## src/rtl/canvas_writer_pkg.sv

```systemverilog
// Shared colour definitions for the drawing pipeline, plus a small helper
// used by the frame-buffer writer.
package canvas_writer_pkg;

  localparam int COLOR_WIDTH = 3;

  typedef enum logic [COLOR_WIDTH-1:0] {
    COLOR_NONE   = 3'd0,
    COLOR_BLACK  = 3'd1,
    COLOR_RED    = 3'd2,
    COLOR_GREEN  = 3'd3,
    COLOR_BLUE   = 3'd4,
    COLOR_YELLOW = 3'd5,
    COLOR_CYAN   = 3'd6,
    COLOR_WHITE  = 3'd7
  } color_e;

  function automatic logic is_drawable(input logic [COLOR_WIDTH-1:0] color);
    return color != COLOR_NONE;
  endfunction

endpackage

```

## src/rtl/canvas_writer_pixel_fifo.sv

```systemverilog
// Small synchronous FIFO on a register array. Pop is ignored when empty and
// push is ignored when full unless a pop frees a slot on the same edge.
module pixel_fifo #(
  parameter int W     = 8,
  parameter int DEPTH = 8
) (
  input  logic                     clk,
  input  logic                     reset,
  input  logic                     push,
  input  logic [W-1:0]             push_data,
  input  logic                     pop,
  output logic [W-1:0]             head_data,
  output logic                     full,
  output logic                     empty,
  output logic [$clog2(DEPTH):0]   count
);
  localparam int PW = $clog2(DEPTH);

  logic [W-1:0]  mem_reg [DEPTH];
  logic [PW-1:0] wr_ptr_reg;
  logic [PW-1:0] rd_ptr_reg;
  logic [PW:0]   count_reg;
  logic          do_push;
  logic          do_pop;

  assign empty     = (count_reg == '0);
  assign full      = (count_reg == (PW+1)'(DEPTH));
  assign do_pop    = pop && !empty;
  assign do_push   = push && (!full || do_pop);
  assign head_data = mem_reg[rd_ptr_reg];
  assign count     = count_reg;

  // DEPTH is a power of two, so the pointers wrap naturally.
  always_ff @(posedge clk) begin
    if (reset) begin
      wr_ptr_reg <= '0;
      rd_ptr_reg <= '0;
      count_reg  <= '0;
    end else begin
      if (do_push) wr_ptr_reg <= wr_ptr_reg + 1'b1;
      if (do_pop)  rd_ptr_reg <= rd_ptr_reg + 1'b1;
      case ({do_push, do_pop})
        2'b10:   count_reg <= count_reg + 1'b1;
        2'b01:   count_reg <= count_reg - 1'b1;
        default: count_reg <= count_reg;
      endcase
    end
  end

  generate
    for (genvar gi = 0; gi < DEPTH; gi++) begin : g_entry
      always_ff @(posedge clk) begin
        if (do_push && wr_ptr_reg == PW'(gi)) mem_reg[gi] <= push_data;
      end
    end
  endgenerate

endmodule

```

## src/rtl/canvas_writer.sv

```systemverilog
// Filters the tool pixel stream, queues surviving pixels and turns them into
// frame-buffer writes whenever the write port is granted.
module canvas_writer
  import canvas_writer_pkg::*;
#(
  parameter int WIDTH  = 640,
  parameter int HEIGHT = 480,
  parameter int DEPTH  = 8,
  localparam int XW = $clog2(WIDTH),
  localparam int YW = $clog2(HEIGHT),
  localparam int AW = $clog2(WIDTH * HEIGHT)
) (
  input  logic                   clk,
  input  logic                   reset,
  input  logic                   in_valid,
  input  logic [XW-1:0]          pixel_x,
  input  logic [YW-1:0]          pixel_y,
  input  logic [COLOR_WIDTH-1:0] pixel_color,
  input  logic                   mem_grant,
  input  logic                   clear_overflow,
  output logic                   mem_we,
  output logic [AW-1:0]          mem_addr,
  output logic [COLOR_WIDTH-1:0] mem_data,
  output logic [$clog2(DEPTH):0] fifo_count,
  output logic                   overflow,
  output logic [7:0]             drop_count
);
  localparam int EW = XW + YW + COLOR_WIDTH;

  logic                   last_valid_reg;
  logic [XW-1:0]          last_x_reg;
  logic [YW-1:0]          last_y_reg;
  logic [COLOR_WIDTH-1:0] last_color_reg;
  logic                   mem_we_reg;
  logic [AW-1:0]          mem_addr_reg;
  logic [COLOR_WIDTH-1:0] mem_data_reg;
  logic                   overflow_reg;
  logic [7:0]             drop_count_reg;

  logic                   in_range;
  logic                   is_dup;
  logic                   want_push;
  logic                   do_push;
  logic                   do_pop;
  logic                   drop;
  logic                   fifo_full;
  logic                   fifo_empty;
  logic [EW-1:0]          head_data;
  logic [XW-1:0]          head_x;
  logic [YW-1:0]          head_y;
  logic [COLOR_WIDTH-1:0] head_color;
  logic [AW-1:0]          addr_next;

  // Wrapped tool coordinates come out as all-ones and fail the range test.
  always_comb begin
    in_range  = ({1'b0, pixel_x} < (XW+1)'(WIDTH)) && ({1'b0, pixel_y} < (YW+1)'(HEIGHT));
    is_dup    = last_valid_reg && (pixel_x == last_x_reg) && (pixel_y == last_y_reg)
                && (pixel_color == last_color_reg);
    want_push = in_valid && is_drawable(pixel_color) && in_range && !is_dup;
    do_pop    = mem_grant && !fifo_empty;
    do_push   = want_push && (!fifo_full || do_pop);
    drop      = want_push && fifo_full && !do_pop;
  end

  pixel_fifo #(
    .W     (EW),
    .DEPTH (DEPTH)
  ) u_fifo (
    .clk       (clk),
    .reset     (reset),
    .push      (do_push),
    .push_data ({pixel_x, pixel_y, pixel_color}),
    .pop       (do_pop),
    .head_data (head_data),
    .full      (fifo_full),
    .empty     (fifo_empty),
    .count     (fifo_count)
  );

  assign {head_x, head_y, head_color} = head_data;
  assign addr_next = AW'(head_y) * AW'(WIDTH) + AW'(head_x);

  always_ff @(posedge clk) begin
    if (reset) begin
      last_valid_reg <= 1'b0;
      last_x_reg     <= '0;
      last_y_reg     <= '0;
      last_color_reg <= COLOR_NONE;
      mem_we_reg     <= 1'b0;
      mem_addr_reg   <= '0;
      mem_data_reg   <= COLOR_NONE;
      overflow_reg   <= 1'b0;
      drop_count_reg <= '0;
    end else begin
      // A pixel lost to a full FIFO leaves this untouched so a repeat is retried.
      if (do_push) begin
        last_valid_reg <= 1'b1;
        last_x_reg     <= pixel_x;
        last_y_reg     <= pixel_y;
        last_color_reg <= pixel_color;
      end
      mem_we_reg <= do_pop;
      if (do_pop) begin
        mem_addr_reg <= addr_next;
        mem_data_reg <= head_color;
      end
      if (drop) begin
        overflow_reg <= 1'b1;
        if (clear_overflow)              drop_count_reg <= 8'd1;
        else if (drop_count_reg != 8'hFF) drop_count_reg <= drop_count_reg + 8'd1;
      end else if (clear_overflow) begin
        overflow_reg   <= 1'b0;
        drop_count_reg <= '0;
      end
    end
  end

  assign mem_we     = mem_we_reg;
  assign mem_addr   = mem_addr_reg;
  assign mem_data   = mem_data_reg;
  assign overflow   = overflow_reg;
  assign drop_count = drop_count_reg;

endmodule
```

## config.mk

```make
export PLATFORM = asap7
export DESIGN_NAME = canvas_writer
export DESIGN_NICKNAME = d
export VERILOG_FILES = /design/src/rtl/canvas_writer_pkg.sv /design/src/rtl/canvas_writer_pixel_fifo.sv /design/src/rtl/canvas_writer.sv
export SDC_FILE = /design/constraint.sdc
export NUM_CORES = 1
export LEC_CHECK = 0
export BUFFER_PORTS_ARGS = -buffer_cell BUFx2_ASAP7_75t_R
export CAP_MARGIN = 20
export CORE_MARGIN = 2
export CORE_UTILIZATION = 35
export CORNER = TC
export CTS_CLUSTER_DIAMETER = 15
export DETAILED_ROUTE_END_ITERATION = 10
export PLACE_DENSITY = 0.6
export RECOVER_POWER = 100
export SYNTH_ARGS = -nofsm -noshare
export SYNTH_HDL_FRONTEND = slang
export SYNTH_SLANG_ARGS = --single-unit
```

## constraint.sdc

```tcl
# times in ps, capacitances in fF
create_clock -name clk -period 660 [get_ports clk]
set_input_delay 132 -clock clk [delete_from_list [all_inputs] [get_ports clk]]
set_output_delay 132 -clock clk [all_outputs]
set_load 5 [all_outputs]
```

==> results of run 1 <==
## where the power goes
group	switching, mW	internal [mW]	total [mW]
Clock	0.162	0.199	0.361
Combinational	0.457	0.514	0.971
Sequential	0.0701	0.604	0.674
## cells in the mapped netlist, types with 4 or more instances
master | count | area share (%)
AND4x1_ASAP7_75t_R | 6 | 0.34
DFFHQNx1_ASAP7_75t_R | 244 | 40
NOR3x1_ASAP7_75t_R | 5 | 0.45
BUFx12f_ASAP7_75t_R | 5 | 0.73
NOR2x1_ASAP7_75t_R | 24 | 1.2
OAI21x1_ASAP7_75t_R | 29 | 1.9
NAND2x1_ASAP7_75t_R | 276 | 13
XOR2x2_ASAP7_75t_R | 8 | 0.72
FAx1_ASAP7_75t_R | 5 | 0.57
OR2x2_ASAP7_75t_R | 10 | 0.49
OR3x1_ASAP7_75t_R | 44 | 2.1
AO21x1_ASAP7_75t_R | 65 | 3.2
AND2x2_ASAP7_75t_R | 65 | 3.2
OAI22x1_ASAP7_75t_R | 4 | 0.33
XNOR2x2_ASAP7_75t_R | 26 | 2.3
AO211x2_ASAP7_75t_R | 4 | 0.52
INVx1_ASAP7_75t_R | 106 | 2.6
OR4x1_ASAP7_75t_R | 13 | 0.74
OA21x2_ASAP7_75t_R | 187 | 11
OR3x2_ASAP7_75t_R | 4 | 0.23
OA211x2_ASAP7_75t_R | 108 | 7.0
AND3x1_ASAP7_75t_R | 9 | 0.44
BUFx2_ASAP7_75t_R | 104 | 4.2
AOI21x1_ASAP7_75t_R | 6 | 0.39
## metrics by stage
stage	worst slack, ps	total power, mW	cell area (sq um)	hold slack, ps
2_1_floorplan	43.7	1.57	179	51.2
3_3_place_gp	60.3	1.66	183	52.9
3_5_place_dp	58.1	1.66	183	53.4
4_1_cts	52.9	2.02	189	53.8
5_1_grt	16.7	2.07	189	54.3
6_report	37.5	2.01	189	53.6
## worst register-to-register path, stage by stage (launching register included)
cell and delay (ps):
DFFHQNx1_ASAP7_75t_R 88, BUFx3_ASAP7_75t_R 41, NAND2x1_ASAP7_75t_R 10, OA211x2_ASAP7_75t_R 37
OR3x2_ASAP7_75t_R 48, NAND2x2_ASAP7_75t_R 30, XOR2x2_ASAP7_75t_R 37, AND2x2_ASAP7_75t_R 25
FAx1_ASAP7_75t_R 43, XNOR2x1_ASAP7_75t_R 40, XOR2x2_ASAP7_75t_R 31, OR4x1_ASAP7_75t_R 46
OR4x1_ASAP7_75t_R 54, AO211x2_ASAP7_75t_R 34, XNOR2x1_ASAP7_75t_R 21, OA211x2_ASAP7_75t_R 31
## cell type report
type	instances	area, sq um
fill	2368	317
clock buffer	25	6.23
inverter	107	4.69
tap	166	4.84
clock inverter	3	0.569
sequential	244	71.2
multi-input combinational	924	94.0
timing repair buffer	91	7.12
## final timing paths
kind	endpoint	startpoint	cells past startpoint	slack, ps
worst min-delay path	overflow$_SDFFE_PP0P_	overflow$_SDFFE_PP0P_	1	54
worst max register to register	mem_addr[17]$_SDFFE_PP0P_	register	15	37
worst max-delay path	mem_addr[17]$_SDFFE_PP0P_	register	15	37
worst min register to register	overflow$_SDFFE_PP0P_	overflow$_SDFFE_PP0P_	1	54
## metal layers
metal / global-route usage [%] / part of all wire, %
M4: 1.25 / 6.9
M6: 0 / 0
M5: 0.939 / 1.7
M7: 0 / 0
M3: 11.6 / 44
M2: 16.3 / 47
## kinds of logic after synthesis
logic type                 count (synthesis)  share of synthesized area [%]
AOI/OAI and AO/OA                        417                           25.2
buffers and inverters                    221                           7.87
DFF                                      244                           39.7
adders and majority gates                  5                          0.569
and+or+nand+nor                          465                           23.3
xor gates and xnor gates                  37                           3.33
## placed cells by master (no fill, tap or decap), types with 5 or more instances in the layout
cell	Yosys	final
AND2x2_ASAP7_75t_R	65	65
AND3x1_ASAP7_75t_R	9	9
AND4x1_ASAP7_75t_R	6	6
AO21x1_ASAP7_75t_R	65	65
AOI21x1_ASAP7_75t_R	6	6
BUFx16f_ASAP7_75t_R	0	14
BUFx2_ASAP7_75t_R	104	81
BUFx3_ASAP7_75t_R	3	8
BUFx6f_ASAP7_75t_R	1	5
DFFHQNx1_ASAP7_75t_R	244	243
FAx1_ASAP7_75t_R	5	5
INVx1_ASAP7_75t_R	106	106
NAND2x1_ASAP7_75t_R	276	276
NOR2x1_ASAP7_75t_R	24	24
NOR3x1_ASAP7_75t_R	5	5
OA211x2_ASAP7_75t_R	108	108
OA21x2_ASAP7_75t_R	187	187
OAI21x1_ASAP7_75t_R	29	29
OR2x2_ASAP7_75t_R	10	10
OR3x1_ASAP7_75t_R	44	44
OR4x1_ASAP7_75t_R	13	13
XNOR2x2_ASAP7_75t_R	26	26
XOR2x2_ASAP7_75t_R	8	8
==> summary.txt, run 1 <==
Place
  • HPWL after detailed placement: 2500 um
  • Number of cells in the design after placement: 1532
  • Final weighted congestion in routability-driven placement: 0.556
  • Quantity of I/O buffers inserted on ports: 62

Logic synthesis
  • Warning count from the yosys run: 1
  • Primary flip-flop cell chosen by synthesis mapping: DFFHQNx1_ASAP7_75t_R
  • Syn Std Cell Area: 179 sq um
  • Flip-flop and latch count after synthesis: 244
  • Post-synthesis area per instance: 0.129 sq um
  • Netlist cell types: 42
  • Nets in the synthesized netlist: 1421
  • Sequential share of the synthesized area: 39.7%
  • Count of mapped cells out of synthesis: 1389
  • Proportion of register bits with asynchronous set or reset after synthesis: 0%

Routing
  • M4 routed WL: 255 um
  • Detailed-route DRC error count: 0
  • Post-route ant nets: 0
  • M2 wire length: 1750 um
  • Number of vias per cell: 7.38
  • Iteration count of the initial detailed-routing pass: 4
  • Final routed wirelength across all metal layers: 3710 um
  • DR iter-0 viols: 164
  • Routed M3 length: 1650 um
  • Average detailed-routed wire length per instance: 2.38 um
  • Vias: 11500

Timing
  • Largest clock skew in the final design: 7.52 ps
  • Unrepaired setup endpoints after global routing: false
  • Final setup violation count: 0
  • Worst rel slew slack: 23.4%
  • Max Clk Rate: 1610 MHz
  • Number of max-slew violations in the final report: 0
  • Final worst-path cycle share: 94.3%
  • Worst Max-Slew Pin Slew: 245 ps
  • Tmin final: 623 ps
  • Post-Route Setup TNS: 0 ps
  • Number of hold violations in the final report: 0

Global route
  • Wire length of the first global-routing pass: 5670 um
  • Maximum number of pins on one net before global-route repair: 60
  • Total congestion overflow: 0
  • Total Routing Usage GR: 6.18%
  • Via count of the first global-routing pass: 10200

Critical path
  • Family of cells with the greatest summed delay on the critical path: simple AND/OR/NAND/NOR gates
  • Biggest cell delay along the critical path: 88 ps
  • Nature of the critical path endpoint: register
  • Setup Crit Path Kind: register to register
  • Required time reported for the critical path endpoint: 737 ps
  • Chain of cells forming the critical path: BUFx3, NAND2x1, OA211x2, OR3x2, NAND2x2, XOR2x2, AND2x2, FAx1, XNOR2x1, XOR2x2, OR4x1, OR4x1, AO211x2, XNOR2x1, OA211x2
  • Largest driver fanout on the critical path: 10
  • Critical Path AT: 699 ps
  • Count of buffering cells on the critical path with inverters included: 1
  • Element type at the critical path start: register
  • Cell with the largest stage delay on the worst path: DFFHQNx1_ASAP7_75t_R

Clock network
  • Post-CTS setup buffer count: 0
  • Root Driver: BUFx8_ASAP7_75t_R
  • Clock latency of the later-clocked register in the worst-skew pair: 85 ps
  • Resize count post-CTS: 0
  • Maximum level of the CTS H-tree: 1
  • Clock input transition at the sequential cells of the worst setup and hold paths: 16 ps
  • Number of buffers inserted for hold repair after clock tree synthesis: 0
  • TritonCTS clock tree: built
  • Total clock sinks: 244
  • Max clock buf depth: 3
  • Number of buffers created by CTS: 16

Finish
  • Non-filler instance count after layout: 1560
  • Share of layout cells above drive strength 1: 38.8%
  • Count of inserted antenna diode cells: 0
  • Total Nets Final: 1416
  • Number of flip-flops under the largest register name: 176
  • Share of the core filled with cells: 37.3%
  • Area Growth Syn to Fin: 5.21%

Worst hold path
  • Min-delay worst type: register to register

Flow run
  • Number of max-cap violations: 0

Die
  • Vertical die dimension: 26.6 um
  • Floorplan die area: 709 sq um
  • Effective utilization at floorplan: 35.4%
  • Standard-cell row count: 83
  • Boundary Pins: 63
  • Die Wd: 26.6 um
  • Core area: 506 sq um

Pwr
  • Leak: 168 nW
  • Power per Cell Area: 10600 nW/um^2
  • VDD IR max: 4.27 mV

Run status
  • Status: finished, final reports clean
Note: power is estimated with default switching activity, not from simulation.
==> run 2, diff against run 1 <==
CORE_UTILIZATION = 42   (was 35)
PLACE_DENSITY = 0.67   (was 0.6)
==> summary.txt, run 2 (synthesis gave the netlist of run 1 again) <==
Place
  • Final weighted congestion in routability-driven placement: 0.553
  • Number of cells in the design after placement: 1521
  • HPWL after detailed placement: 2450 um
  • Quantity of I/O buffers inserted on ports: 62

Pwr
  • PnR Total Power: 2.00 mW
  • Power Internal: 1.33 mW
  • Proportion of power drawn by the clock network: 18.1%
  • VDD IR max: 4.62 mV
  • Power per Cell Area: 10600 nW/um^2
  • Proportion of power drawn by combinational gates: 48.1%
  • P_sw: 0.679 mW
  • Leak: 168 nW
  • Switching Share: 33.9%
  • Sequential share of power: 33.7%

Global route
  • Total congestion overflow: 0
  • Total Routing Usage GR: 6.94%
  • Via count of the first global-routing pass: 10400
  • Maximum number of pins on one net before global-route repair: 60
  • Wire length of the first global-routing pass: 5580 um

Clock network
  • Total clock sinks: 244
  • Resize count post-CTS: 0
  • Number of buffers created by CTS: 31
  • Post-CTS setup buffer count: 0
  • Maximum level of the CTS H-tree: 1
  • Clock input transition at the sequential cells of the worst setup and hold paths: 15 ps
  • TritonCTS clock tree: built
  • Max clock buf depth: 3
  • Clock latency of the later-clocked register in the worst-skew pair: 103 ps
  • Root Driver: BUFx4_ASAP7_75t_R
  • Number of buffers inserted for hold repair after clock tree synthesis: 0

Critical path
  • Critical Path AT: 716 ps
  • Element type at the critical path start: register
  • Family of cells with the greatest summed delay on the critical path: simple AND/OR/NAND/NOR gates
  • Largest driver fanout on the critical path: 15
  • Biggest cell delay along the critical path: 87 ps
  • Chain of cells forming the critical path: BUFx6f, NAND2x1, OA211x2, OR3x1, NAND2x2, XOR2x2, AND2x2, FAx1, XNOR2x1, XOR2x2, OR4x1, OR4x1, AO211x2, XNOR2x1, OA211x2
  • Worst-case register-to-register setup slack: 38 ps
  • Setup Crit Path Kind: register to register
  • Cell depth of the worst flop-to-flop path: 15
  • Cell count along the critical path: 15
  • Cell with the largest stage delay on the worst path: DFFHQNx3_ASAP7_75t_R
  • Count of buffering cells on the critical path with inverters included: 1
  • Required time reported for the critical path endpoint: 755 ps
  • Nature of the critical path endpoint: register

Die
  • Boundary Pins: 63
  • Floorplan die area: 608 sq um
  • Standard-cell row count: 75
  • Die Wd: 24.7 um
  • Effective utilization at floorplan: 43.0%
  • Core area: 417 sq um
  • Vertical die dimension: 24.7 um

Finish
  • Number of flip-flops under the largest register name: 176
  • Commonest non-fill, non-tap cell in the layout: NAND2x1_ASAP7_75t_R
  • Non-filler instance count after layout: 1572
  • Count of inserted antenna diode cells: 0
  • Number of inserted filler cells in the final layout: 2098
  • Total Nets Final: 1436
  • Share of layout cells above drive strength 1: 40.0%
  • Commonest cells after routing, fill and taps aside: 276 x NAND2x1_ASAP7_75t_R, 242 x DFFHQNx1_ASAP7_75t_R, 187 x OA21x2_ASAP7_75t_R
  • Area Growth Syn to Fin: 5.52%

Routing
  • M2 wire length: 1650 um
  • Routed M3 length: 1620 um
  • Post-route ant nets: 0
  • DR iter-0 viols: 281
  • Vias: 11900
  • Number of vias per cell: 7.55
  • Final routed wirelength across all metal layers: 3640 um
  • Detailed-route DRC error count: 0
  • Average detailed-routed wire length per instance: 2.32 um
  • Iteration count of the initial detailed-routing pass: 5
  • M4 routed WL: 308 um

Timing
  • Worst Max-Slew Pin Slew: 223 ps
  • Max Clk Rate: 1610 MHz
  • Unrepaired setup endpoints after global routing: false
  • Post-Route Setup TNS: 0 ps
  • Tmin final: 622 ps
  • Final worst-path cycle share: 94.2%
  • Number of max-slew violations in the final report: 0
  • Worst rel slew slack: 30.4%
  • Largest clock skew in the final design: 8.52 ps
  • Number of hold violations in the final report: 0
  • Final setup violation count: 0

Flow run
  • Number of max-cap violations: 0

Worst hold path
  • Min-delay worst type: register to register
  • Hold depth: 1

Run status
  • Status: finished, final reports clean
## run 2: cell types whose count changed in the layout (fill, tap and decap cells not counted), moves of 3 or more
cell and delta:
BUFx2_ASAP7_75t_R +13, BUFx16f_ASAP7_75t_R -14, BUFx8_ASAP7_75t_R +25, BUFx4_ASAP7_75t_R +3
## run 2: area by class of cell
type	count	area, sq um	area share [%]
clock buffer	49	7.32	3.87
inverter	107	4.69	2.48
sequential	244	71.2	37.6
multi-input combinational	924	94.0	49.7
timing repair buffer	96	7.42	3.92
tap	150	4.37	2.31
clock inverter	2	0.175	0.0925
## run 2: power groups by stage
| stage | Combinational [mW] | Sequential [mW] | Clock, mW |
|---|---|---|---|
| after floorplan | 0.885 | 0.680 | 0 |
| after global placement | 0.961 | 0.690 | 0 |
| after detailed placement | 0.967 | 0.690 | 0 |
| after CTS | 0.969 | 0.677 | 0.369 |
| after global routing | 1.01 | 0.682 | 0.384 |
| final | 0.965 | 0.676 | 0.364 |
## run 2: path summary, 6_finish.rpt
path                         start                         to
max reg2reg               register  mem_addr[17]$_SDFFE_PP0P_
max                       register  mem_addr[17]$_SDFFE_PP0P_
min          overflow$_SDFFE_PP0P_      overflow$_SDFFE_PP0P_
min reg2reg  overflow$_SDFFE_PP0P_      overflow$_SDFFE_PP0P_
## run 2: per-stage QoR
| step | worst slack [ps] | cell area [sq um] | utilization (%) | hold slack (ps) |
|---|---|---|---|---|
| after detailed placement | 49.7 | 182 | 43.7 | 52.5 |
| final | 38.4 | 189 | 45.4 | 52.8 |
| after global placement | 54.2 | 182 | 43.7 | 52.7 |
| after CTS | 46.9 | 190 | 45.5 | 51.6 |
| after floorplan | 43.7 | 179 | - | 51.2 |
| after global routing | 20.8 | 189 | 45.4 | 50.2 |
## run 2: layer usage
metal  share of wire [%]  GRT usage [%]  vias up
M1                     -              -     4645
M2                    45           18.2     6612
M3                    45           12.9      562
M4                   8.5           1.59       56
M5                   1.6           1.13        0
M6                     0              0        0
M7                     0              0        -
